File: config.mk
export PLATFORM = asap7
export DESIGN_NAME = turn_signal_input_conditioner
export DESIGN_NICKNAME = d
export VERILOG_FILES = /design/src/rtl/turn_signal_input_conditioner.sv
export SDC_FILE = /design/constraint.sdc
export NUM_CORES = 1
export LEC_CHECK = 0
export BUFFER_PORTS_ARGS = -buffer_cell BUFx2_ASAP7_75t_R
export CAP_MARGIN = 15
export CORE_MARGIN = 0.75
export CORE_UTILIZATION = 45
export CORNER = TC
export CTS_CLUSTER_DIAMETER = 20
export DETAILED_ROUTE_END_ITERATION = 6
export GPL_TIMING_DRIVEN = 1
export PLACE_DENSITY = 0.61
export SETUP_SLACK_MARGIN = 40.0
export SYNTH_ARGS = -nofsm -noshare
export SYNTH_HDL_FRONTEND = slang
export SYNTH_SLANG_ARGS = --single-unit
File: constraint.sdc
# times in ps, capacitances in fF
create_clock -name Clk -period 550 [get_ports Clk]
set_input_delay 110 -clock Clk [delete_from_list [all_inputs] [get_ports Clk]]
set_output_delay 110 -clock Clk [all_outputs]
set_load 3 [all_outputs]
File: src/rtl/turn_signal_input_conditioner.sv
// rtl/turn_signal_input_conditioner.sv - sync/debounce/stretch of L/R turn switches plus step clock divider
module turn_signal_input_conditioner #(
  parameter int DB_CYCLES = 1000000,
  parameter int TICK_DIV  = 25000000,
  parameter int DB_W      = 20,
  parameter int DIV_W     = 25
) (
  input  logic Clk,
  input  logic Rst,
  input  logic L_raw,
  input  logic R_raw,
  output logic L_out,
  output logic R_out,
  output logic SlowClk,
  output logic Tick
);

  localparam logic [DB_W-1:0]  DB_MAX  = DB_W'(DB_CYCLES - 1);
  localparam logic [DIV_W-1:0] DIV_MAX = DIV_W'(TICK_DIV - 1);

  // Index 0 is the left channel, index 1 the right channel.
  logic [1:0]      sync1_q, sync2_q;
  logic [1:0]      deb_q, deb_d;
  logic [1:0]      pend_q, pend_d;
  logic [1:0]      out_q, out_d;
  logic [DB_W-1:0] cnt_q [2];
  logic [DB_W-1:0] cnt_d [2];
  logic [DIV_W-1:0] div_q, div_d;
  logic            slow_q, tick_q;
  logic            wrap, update;

  assign wrap   = (div_q == DIV_MAX);
  // Outputs move only when SlowClk falls, giving the sequencer half a step of setup.
  assign update = wrap & slow_q;
  assign div_d  = wrap ? '0 : div_q + 1'b1;

  always_comb begin
    for (int i = 0; i < 2; i++) begin
      deb_d[i] = deb_q[i];
      cnt_d[i] = '0;
      if (sync2_q[i] != deb_q[i]) begin
        if (cnt_q[i] == DB_MAX) begin
          deb_d[i] = sync2_q[i];
        end else begin
          cnt_d[i] = cnt_q[i] + 1'b1;
        end
      end
      // A fresh rising edge outranks the clear so no press is ever lost.
      pend_d[i] = (deb_d[i] & ~deb_q[i]) | (pend_q[i] & ~update);
    end
    out_d = update ? (deb_q | pend_q) : out_q;
  end

  always_ff @(posedge Clk or negedge Rst) begin
    if (!Rst) begin
      sync1_q <= '0;
      sync2_q <= '0;
      deb_q   <= '0;
      pend_q  <= '0;
      out_q   <= '0;
      div_q   <= '0;
      slow_q  <= 1'b0;
      tick_q  <= 1'b0;
      for (int i = 0; i < 2; i++) cnt_q[i] <= '0;
    end else begin
      sync1_q <= {R_raw, L_raw};
      sync2_q <= sync1_q;
      deb_q   <= deb_d;
      pend_q  <= pend_d;
      out_q   <= out_d;
      div_q   <= div_d;
      tick_q  <= wrap;
      if (wrap) slow_q <= ~slow_q;
      for (int i = 0; i < 2; i++) cnt_q[i] <= cnt_d[i];
    end
  end

  assign L_out   = out_q[0];
  assign R_out   = out_q[1];
  assign SlowClk = slow_q;
  assign Tick    = tick_q;

endmodule
== Yosys cells after proc, flatten, opt, wreduce, memory -nomap -nowiden ==
Cells that the tools add are included.
Storage, ports and cells
  register bits after elaboration: 77
  input bits: 4
  output and inout port bits: 4
  word-level logic and storage cells: 39
Cells by class
  $add $sub $neg: 3
  eq/ne operators: 5
  muxes and demuxes: 9
  bitwise logic cells: 12
Operators with widths (count)
  $mux 20: 4
  $add 20x1->20 const B: 2
  $eq 20x20->1 const B: 2
  $add 25x1->25 const B: 1
  $eq 25x25->1 const B: 1
  $mux 25: 1
  $and 1x1->1: 5
  $mux 1: 4
  $not 1->1: 4
  $ne 1x1->1: 2
  $or 1x1->1: 2
  $or 2x2->2: 1

== Depth between registers and ports, before layout ==
Gate-level depths: netlist of run 1.
  word-level depth: 5
  mapped depth: 6
  gate-level depth less buffers: 5

== Worst setup path before layout of run 1 ==
No wires, ideal clock.
  path type: register to register
  from: register cnt_q[0] (netlist name)
  to: register cnt_q[15] (netlist name)
  setup time: 24.3 ps
  data arrival time: 273.7 ps
  required time: 525.7 ps
  setup slack: 252.0 ps
  stages on the path, launching flop included: 6
  buffers on the path: 1
  clock period less this slack: 298.0 ps
  path through: DFFASRHQNx1 OR5x1 OR4x1 BUFx6f OR5x1 AOI21x1
RTL lines
  start: declaration: line 26  | logic [DB_W-1:0] cnt_q [2];

== Worst setup path in the final report of run 1 ==
  from: register div_q[0]
  to: register div_q[18]
Between the ends
  cells in the longest elaborated chain, start to end: 2
  elaborated cells on any way between the ends: 3
  classes of those cells: 1 x add/sub; 1 x eq/ne; 1 x mux
Ends and longest elaborated chain
  start: declaration: line 28  | logic [DIV_W-1:0] div_q, div_d;
  start signal: assignment: line 71  | div_q <= div_d;
  $add 25x1->25 / $eq 25x25->1 (equally long branches): line 35, 32
  $mux 25 (*): line 35  | assign div_d = wrap ? '0 : div_q + 1'b1;
  via div_d[18]: line 28
Mark *: on every way through the listed nets, which the timed path passes. The rest lies on a longest branch.
A chain may end at the register's enable or synchronous reset.

==> results of run 1 <==
==> registers in the layout (all words and copies together) (netlist names) <==
signal and count:
cnt_q 40, div_q 25, SlowClk 1, sync2_q 2
sync1_q 2, out_q 2, deb_q 2, Tick 1
pend_q 2
==> metrics by stage <==
stage | instances | hold slack (ps)
finish | 532 | 44.8
global route | 532 | 38.5
CTS | 532 | 42.4
detailed placement | 516 | 46.9
global placement | 516 | 47.3
floorplan | 439 | 46.6
==> cell usage in the layout, fill, tap and decap left out, drive strengths merged, types with 10 or more instances in the layout <==
cell type,n
DFFASRHQN,77
NAND2,24
INV,36
TIEHI,77
OR3,32
OA211,12
OR2,13
BUF,22
AND3,28
OR5,13
AND2,10
XOR2,12
OAI21,21
OR4,30
==> worst min path at each step <==
stage               cells after the start  slack [ps]         end
floorplan                               1          47  sync2_q[0]
global route                            1          39  sync1_q[0]
CTS                                     1          42  sync1_q[0]
detailed placement                      1          47  sync2_q[0]
global placement                        1          47  sync2_q[0]
finish                                  1          45  sync1_q[0]
==> worst register-to-register path: cells and delay by family, from the launching register on <==
family	cells	stage delay [ps]
and+or+nand+nor	3	194
DFF	1	78
AOI/OAI and AO/OA	1	56
==> logic make-up after synthesis <==
group | count (synthesis)
and+or+nand+nor | 166
xor gates and xnor gates | 16
DFF | 77
other | 1
buffers and inverters | 47
AOI/OAI and AO/OA | 56
==> metal layers <==
metal	track usage [%]	vias to the layer above	share of wire, %
M1	-	1383	-
M2	17.8	2115	41
M3	14.0	140	50
M4	1.68	20	6.6
M5	2.81	0	2.2
M6	0	0	0
M7	0	-	0
==> where the power goes <==
| part | switching (mW) | total, mW | internal [mW] |
|---|---|---|---|
| Clock | 0.0560 | 0.116 | 0.0598 |
| Combinational | 0.00935 | 0.0126 | 0.00318 |
| Sequential | 0.00185 | 0.0981 | 0.0963 |
| Total | 0.0672 | 0.227 | 0.159 |
==> cell type report <==
class	instances	area (µm²)
clock buffers	14	1.75
clock inverters	2	0.146
fillers	646	60.0
inverters	34	1.50
multi-input cells	238	25.4
flip-flops and latches	77	29.2
well taps	82	2.39
tie cells	77	3.37
repair buffers	8	0.598
==> metrics.txt, run 1 <==
f_max=approximately 3 GHz; Die W=between 10 and 15 µm; fin area=64.3 µm²; worst vdd ir=just over 2000 µV; 1st-iter DRT viols=a little under 100; CTS tree=built; final setup TNS=0 ps; CP Cell Sequence=OR5x1, OR3x1, OR4x1, OA211x2; Tcrit/Tclk final=between 60% and 70%; prevailing post-synth register cell=DFFASRHQNx1; final setup fails=0; Area after DPL=62.4 µm²; Post-Syn Instances=~360; pre-CTS setup slack=~220 ps; slowest CP cell=OR5x1; setup ws final=between 200 and 250 ps; adder-cell area share of the yosys netlist=0%; fin crit period=333 ps; most frequent cell after synthesis=DFFASRHQNx1; row count=41; slew margin rel.=15.1%; CP endpoint=div_q[18]; simple-gate share of the synthesized area=27.8%; clock-pin slew on the worst setup and hold paths=23 ps; Leak=approximately 41 nW; root buffer cell=BUFx4; Final Hold Fails=0; synthesized area=about 57 µm²; Worst-Margin Slew=272 ps; via count=about 3.7k; r2r startpoint=div_q[0]; top cells by area, synth=DFFASRHQNx1, OR4x1, OR3x1; Commonest cells post-synth=DFFASRHQNx1, INVx1, OR3x1, OR4x1, AND3x1; setup slack on the worst flop-to-flop path=around 220 ps; clock sink count=77; buffers plus inverters on the worst setup path=0; Worst Min Path Start=L_raw; Setup CP Type=register to register; DR DRC count=0; vias in the first global route=3382; main combinational cell family by area after synthesis=simple AND/OR/NAND/NOR gates; reg2reg end=div_q[18]; Core Area=between 100 and 150 µm²; Clock Tree Buf Depth=2; CP top delay family=simple AND/OR/NAND/NOR gates; Netlist cell types=32; Die Footprint=about 160 µm²; CTS buffer count=9; Compound-Gate Fraction of Synth Area=between 10 and 15%; largest net degree at the start of global routing=78; worst-path fanout max=11; cells on worst reg2reg path=4; register area share after synthesis=51.0%; Max-Cap Viols=0; worst path required time=around 610 ps; Initial Util=between 40% and 50%; crit path from=div_q[0]; first-pass GRT wire length=1550 µm; gr ovfl total=0; post-synth top area share=about half; P&R area growth vs syn=12.4%; routed wire length per instance=between 1.5 and 2 µm; critical path's largest stage delay=~85 ps; Pwr Total=roughly 0.23 mW; CP Launch Type=register; clock latency on the worst-skew pair=approximately 64 ps; via/cell ratio=between 6 and 7; skew final=approximately 3.7 ps; antenna viol nets, final=0; Tightest Hold Check Type=input port to register; Inserted Diodes=0; overall die height=around 13 µm; CTS Hold Bufs=0; Final Max Tran Viols=0; H-Tree Level Count=3; dpl hpwl=about 630 µm; wire length on M4=around 60 µm; post_cts resized=0; status=completed; M2 wire length=between 300 and 400 µm; XOR/XNOR Fraction of Synth Area=approximately 4.5%; GP Congestion=0.526; CP Depth=4; Post-Route Utilization=roughly 52%; fin nets=approximately 450; share of cells above drive strength 1=between 20% and 30%; IO Count=8; RSZ-0062 raised after global routing=false; Avg Inst Size Synth=~0.16 µm²; Tot GR Track Use=about 7.3%; Worst Path Arrival=between 300 and 400 ps; Port Buffers=7; synth warn=1; Post-Route WL=906 µm; drt pass-1 iters=4; Pwr Density=roughly 3500 nW/µm²; post-CTS setup buffer count=0; Synth area leader=DFFASRHQNx1; routed wl M3=451 µm; #FFs+latches synth=77; asr flop ratio synth=100%; CP endpoint kind=register
No activity file was read; power rests on OpenSTA's default activity.
==> run 2, diff against run 1 <==
==> constraint.sdc (replaced) <==
# times in ps, capacitances in fF
create_clock -name Clk -period 329 [get_ports Clk]
set_input_delay 65.8 -clock Clk [delete_from_list [all_inputs] [get_ports Clk]]
set_output_delay 65.8 -clock Clk [all_outputs]
set_load 3 [all_outputs]
==> run 2 against run 1 <==
Effect of this change: register-to-register slack worse by 170 ps; clock power is 59% higher; critical path type unchanged; global-route usage is 0.20 points higher; highest routed layer unchanged; die area stayed put; core utilization is 1.7 points higher; clock skew is 0.88 ps higher; design area is 3.2% higher.
==> metrics.txt, run 2 (synthesis gave the netlist of run 1 again) <==
slew margin rel.=54.8% (+40 points); dpl cells=527 (+2.1%); root buffer cell=BUFx4; share of cells above drive strength 1=24.7% (+4.5 points); Tcrit/Tclk final=86.4% (+26 points); final setup TNS=0 ps (unchanged); pre-CTS setup slack=29.9 ps (-194 ps); clock sink count=77 (unchanged); Max-Cap Viols=0 (unchanged); fin cells=556 (+4.5%); largest net degree at the start of global routing=78 (unchanged); via count=3781 (+3.4%); worst path required time=388 ps (-220 ps); Biggest register=cnt_q; DR DRC count=0 (unchanged); Post-Route WL=949 µm (+4.7%); share of power burned in combinational logic=6.9% (+1.4 points); final setup fails=0 (unchanged); M2 wire length=397 µm (+6.4%); dpl hpwl=643 µm (+2.3%); Final Max Tran Viols=0 (unchanged); Worst Path Arrival=343 ps (-48 ps); GP Congestion=0.508 (-3.4%); CTS tree=built; Tot GR Track Use=7.54% (+0.20 points); Pwr Total=0.374 mW (+65%); Tightest Hold Check Type=input port to register; routed wire length per instance=1.71 µm (+0.22%); RSZ-0062 raised after global routing=false; Clk pwr share=49.5% (-1.6 points); CP Launch Type=register; routed wl M3=471 µm (+4.4%); row count=41 (unchanged); antenna viol nets, final=0 (unchanged); CP endpoint kind=register; fin crit period=284 ps (-49.0 ps); Die Footprint=163 µm² (unchanged); Setup CP Type=register to register; CTS buffer count=9 (unchanged); Pwr Density=5630 nW/µm² (+60%); IO Count=8 (unchanged); drt pass-1 iters=5 (+1); NetSw=0.114 mW (+69%); most frequent cells in the layout=DFFASRHQNx1, TIEHIx1, INVx1; via/cell ratio=6.80 (-1.1%); switch share=30.4% (+0.73 points); vias in the first global route=3506 (+3.7%); Leak=45.8 nW (+10%); Pint=0.260 mW (+63%); Flop pwr share=43.6% (+0.3 points); Regs by FF count=cnt_q (40), div_q (25); fin nets=473 (+5.3%); multi-input logic area=25.4 µm² (+0.12%); Filler cells=651 (+0.77%); Inserted Diodes=0 (unchanged); Clock Tree Buf Depth=2 (unchanged); 1st-iter DRT viols=159 (+64%); clock latency on the worst-skew pair=64 ps (about the same); Final Hold Fails=0 (unchanged); register area=29.2 µm² (unchanged); status=completed; P&R area growth vs syn=16.0%; max reg flops=40 (unchanged); worst-path fanout max=6 (-5); Worst-Margin Slew=145 ps (-127 ps); gr ovfl total=0 (unchanged); H-Tree Level Count=3 (unchanged); DR top layer=M5; f_max=3.52 GHz (+17%); wire length on M4=60 µm (unchanged); Port Buffers=7 (unchanged); setup ws final=44.8 ps (-172 ps); Core Area=124 µm² (unchanged); first-pass GRT wire length=1600 µm (+3.0%); skew final=4.59 ps (+0.883 ps); Die W=12.8 µm (unchanged); overall die height=12.8 µm (unchanged); worst vdd ir=3700 µV (+84%); Initial Util=46.0% (unchanged); clock-pin slew on the worst setup and hold paths=24 ps (about the same)
-- run 2: cell count changes in the layout (fill, tap and decap cells not counted) --
cell	delta
OR3x2	+1
OR3x1	-1
BUFx2	+3
OR4x2	+1
INVx5	+1
INVx3	-1
BUFx10	-1
BUFx6f	+1
BUFx3	+21
OR4x1	-1
-- run 2: repair_timing --
| action | 4_1_cts | 5_1_grt |
|---|---|---|
| pin swaps | 1 | 4 |
| setup buffers | 6 | 5 |
| setup endpoints to repair | 13 | 14 |
| resized for setup | 1 | 1 |
| hold buffers | 2 | 0 |
| endpoints found under the hold margin | 2 | 0 |
-- run 2: power groups by stage --
stage / registers (mW) / clock network [mW] / logic, mW
after global routing: 0.163 / 0.196 / 0.0280
after floorplan: 0.169 / 0 / 0.0142
final: 0.163 / 0.185 / 0.0259
after detailed placement: 0.169 / 0 / 0.0212
after global placement: 0.169 / 0 / 0.0211
after CTS: 0.163 / 0.189 / 0.0244
-- run 2: per-stage QoR --
step | hold WS (ps) | util [%] | cell area, µm²
floorplan | 44.6 | - | 60.5
global placement | 46.8 | 51.0 | 63.4
detailed placement | 47.8 | 51.0 | 63.4
CTS | 15.9 | 53.0 | 65.9
global route | 12.9 | 53.4 | 66.4
finish | 18.4 | 53.4 | 66.4
-- run 2: worst max-delay path: stages (launching register included) --
cell         delay [ps]
DFFASRHQNx1          65
OR5x1                63
BUFx3                33
OR4x1                45
OR4x1                43
AO32x1               31
-- run 2: path summary, 6_finish.rpt --
kind | from | to | slack (ps) | cells past startpoint
max | div_q[4] | pend_q[1] | 45 | 5
min | R_raw | sync1_q[1] | 18 | 2
max reg2reg | div_q[4] | pend_q[1] | 45 | 5
min reg2reg | sync1_q[0] | sync2_q[0] | 46 | 1
max in group asynchronous | Rst | cnt_q[16] | 257 | 2
min in group asynchronous | Rst | cnt_q[22] | 27 | 2
-- run 2: cell type report --
class                   instances  area share [%]
clock buffers                  14            2.44
inverters                      34            2.26
repair buffers                 32            4.11
clock inverters                 2           0.264
well taps                      82            3.60
flip-flops and latches         77            44.0
multi-input cells             238            38.3
tie cells                      77            5.07
-- run 2: per-layer routing --
layer,vias to the layer above,GRT usage [%]
M7,-,0
M6,0,0
M5,0,2.76
M4,15,1.51
M3,151,14.9
M2,2184,18.0
M1,1431,-
==> run 3, diff against run 2 <==
--- a/config.mk
+++ b/config.mk
@@ -7,13 +7,16 @@
 export LEC_CHECK = 0
 export BUFFER_PORTS_ARGS = -buffer_cell BUFx2_ASAP7_75t_R
 export CAP_MARGIN = 15
-export CORE_MARGIN = 0.75
+export CELL_PAD_IN_SITES_DETAIL_PLACEMENT = 1
+export CELL_PAD_IN_SITES_GLOBAL_PLACEMENT = 2
+export CORE_MARGIN = 1
 export CORE_UTILIZATION = 45
 export CORNER = TC
 export CTS_CLUSTER_DIAMETER = 20
 export DETAILED_ROUTE_END_ITERATION = 6
 export GPL_TIMING_DRIVEN = 1
-export PLACE_DENSITY = 0.61
+export HOLD_SLACK_MARGIN = 12.0
+export PLACE_DENSITY = 0.8
 export SETUP_SLACK_MARGIN = 40.0
 export SYNTH_ARGS = -nofsm -noshare
 export SYNTH_HDL_FRONTEND = slang
==> run 3 against run 2 <==
Effect of this change: wire length up 7.5%; worst setup slack lost 0.28 ps; power up 1.5%; clock skew fell by 0.81 ps; hold slack got worse by 0.63 ps; core utilization rose by 0.11 points; combinational power is 2% lower; critical path depth unchanged; fmax is essentially flat; final cell count is 0.18% higher; clock-buffer cell count is 2 lower; critical endpoint unchanged.
==> metrics.txt, run 3 (synthesis gave the netlist of run 1 again) <==
IO Count=8 (unchanged); GP Congestion=0.518 (+2.0%); Biggest register=cnt_q; final setup fails=0 (unchanged); share of cells above drive strength 1=24.6% (-0.052 points); Clock Tree Buf Depth=2 (unchanged); slowest CP cell=DFFASRHQNx1; Tot GR Track Use=7.25% (-0.29 points); row count=41 (unchanged); skew final=3.78 ps (-0.812 ps); worst path required time=387 ps (about the same); fin crit period=284 ps (+0.276 ps); max reg flops=40 (unchanged); Final Hold Fails=0 (unchanged); routed wire length per instance=1.83 µm (+7.3%); worst-path fanout max=6 (unchanged); most frequent cells in the layout=DFFASRHQNx1, TIEHIx1, INVx1; RSZ-0062 raised after global routing=true; fin nets=474 (+0.21%); Pwr Density=5710 nW/µm² (+1.3%); Port Buffers=7 (unchanged); Max-Cap Viols=0 (unchanged); Inserted Diodes=0 (unchanged); Top Usage Layer GRT=M2; first-pass GRT wire length=1680 µm (+5.4%); final setup TNS=0 ps (unchanged); CP endpoint kind=register; slew margin rel.=59.7% (+4.9 points); Post-Route Utilization=53.5% (+0.11 points); Filler cells=844 (+30%); Regs by FF count=cnt_q (40), div_q (25); clock sink count=77 (unchanged); Core Area=124 µm² (unchanged); gr ovfl total=0 (unchanged); via count=3797 (+0.42%); cells on worst reg2reg path=5 (unchanged); Leak=45.9 nW (+0.26%); CP top delay family=simple AND/OR/NAND/NOR gates; drt pass-1 iters=2 (-3); M3 Usage GRT=14.1% (-0.72 points); CP Cell Sequence=OR5x1, BUFx3, OR4x1, OR4x1, AO32x1; hold depth=2 (unchanged); register area=29.2 µm² (unchanged); CTS buffer count=9 (unchanged); Die W=13.3 µm (+3.9%); Hold WS=17.8 ps (-0.628 ps); Final Max Tran Viols=0 (unchanged); 1st-iter DRT viols=88 (-45%); clock-pin slew on the worst setup and hold paths=25 ps (about the same); largest net degree at the start of global routing=78 (unchanged); vias in the first global route=3579 (+2.1%); CP Depth=5 (unchanged); via/cell ratio=6.82 (+0.24%); Worst Path Arrival=342 ps (about the same); DR DRC count=0 (unchanged); Tightest Hold Check Type=input port to register; H-Tree Level Count=3 (unchanged); status=completed; Setup CP Type=register to register; Worst-Margin Slew=129 ps (-15.6 ps); Die Footprint=176 µm² (+8.0%); M2 Use GR=18.0% (-0.076 points); worst vdd ir=3670 µV (-0.72%); CP Launch Type=register; M4 Track Usage GR=1.28% (-0.24 points); fin cells=557 (+0.18%); clock latency on the worst-skew pair=63 ps (about the same); critical path's largest stage delay=65 ps (about the same); P&R area growth vs syn=16.2%; CTS tree=built; overall die height=13.3 µm (+3.9%); antenna viol nets, final=0 (unchanged); Post-Route WL=1020 µm (+7.5%); most used cell, CP=OR4x1; buffers plus inverters on the worst setup path=1 (unchanged); Tcrit/Tclk final=86.5% (about the same); dpl hpwl=708 µm (+10%); dpl cells=529 (+0.38%); Initial Util=46.0% (unchanged); multi-input logic area=25.5 µm² (+0.40%); root buffer cell=BUFx4; f_max=3.52 GHz (about the same)
## run 3: cell types whose count changed in the layout (fill, tap and decap cells not counted), sizes merged
| cell | previous run | this run |
|---|---|---|
| INV | 36 | 38 |
| OR4 | 30 | 31 |
| BUF | 46 | 44 |
## run 3: stage by stage
stage	power [mW]	cell area [µm²]	setup WS, ps
after floorplan	0.183	60.5	34.1
after global placement	0.191	63.6	35.2
after detailed placement	0.191	63.6	32.1
after CTS	0.382	66.0	41.7
after global routing	0.393	66.5	35.9
final	0.379	66.5	44.5
## run 3: worst paths after layout
path	slack, ps	to	start
min	18	sync1_q[1]	R_raw
max	45	pend_q[1]	div_q[4]
max in group asynchronous	263	cnt_q[14]	Rst
min reg2reg	47	sync2_q[0]	sync1_q[0]
max reg2reg	45	pend_q[1]	div_q[4]
min in group asynchronous	28	cnt_q[22]	Rst
## run 3: where the power goes
part / internal [mW] / switching [mW]
Clock: 0.0905 / 0.101
Combinational: 0.00776 / 0.0175
Sequential: 0.161 / 0.00212
Total: 0.259 / 0.120
## run 3: cell type report
type	count	area share (%)
clock buffers	12	2.26
multi-input cells	239	38.3
tie cells	77	5.06
clock inverters	4	0.504
inverters	34	2.26
well taps	82	3.60
flip-flops and latches	77	43.9
repair buffers	32	4.08
## run 3: per-layer routing
layer  wire length, µm  vias to the layer above
M7                   0                        -
M6                   0                        0
M1                   -                     1436
M2                 443                     2220
M3                 509                      124
M5                  19                        0
M4                  46                       17
## run 3: what timing repair did
item / in CTS / in global routing
gates resized for setup: 1 / 1
setup buffers: 4 / 4
pin swaps: 1 / 5
setup endpoints to repair: 14 / 14
hold buffers: 2 / 1
endpoints found under the hold margin: 2 / 1
cloned: 0 / 1
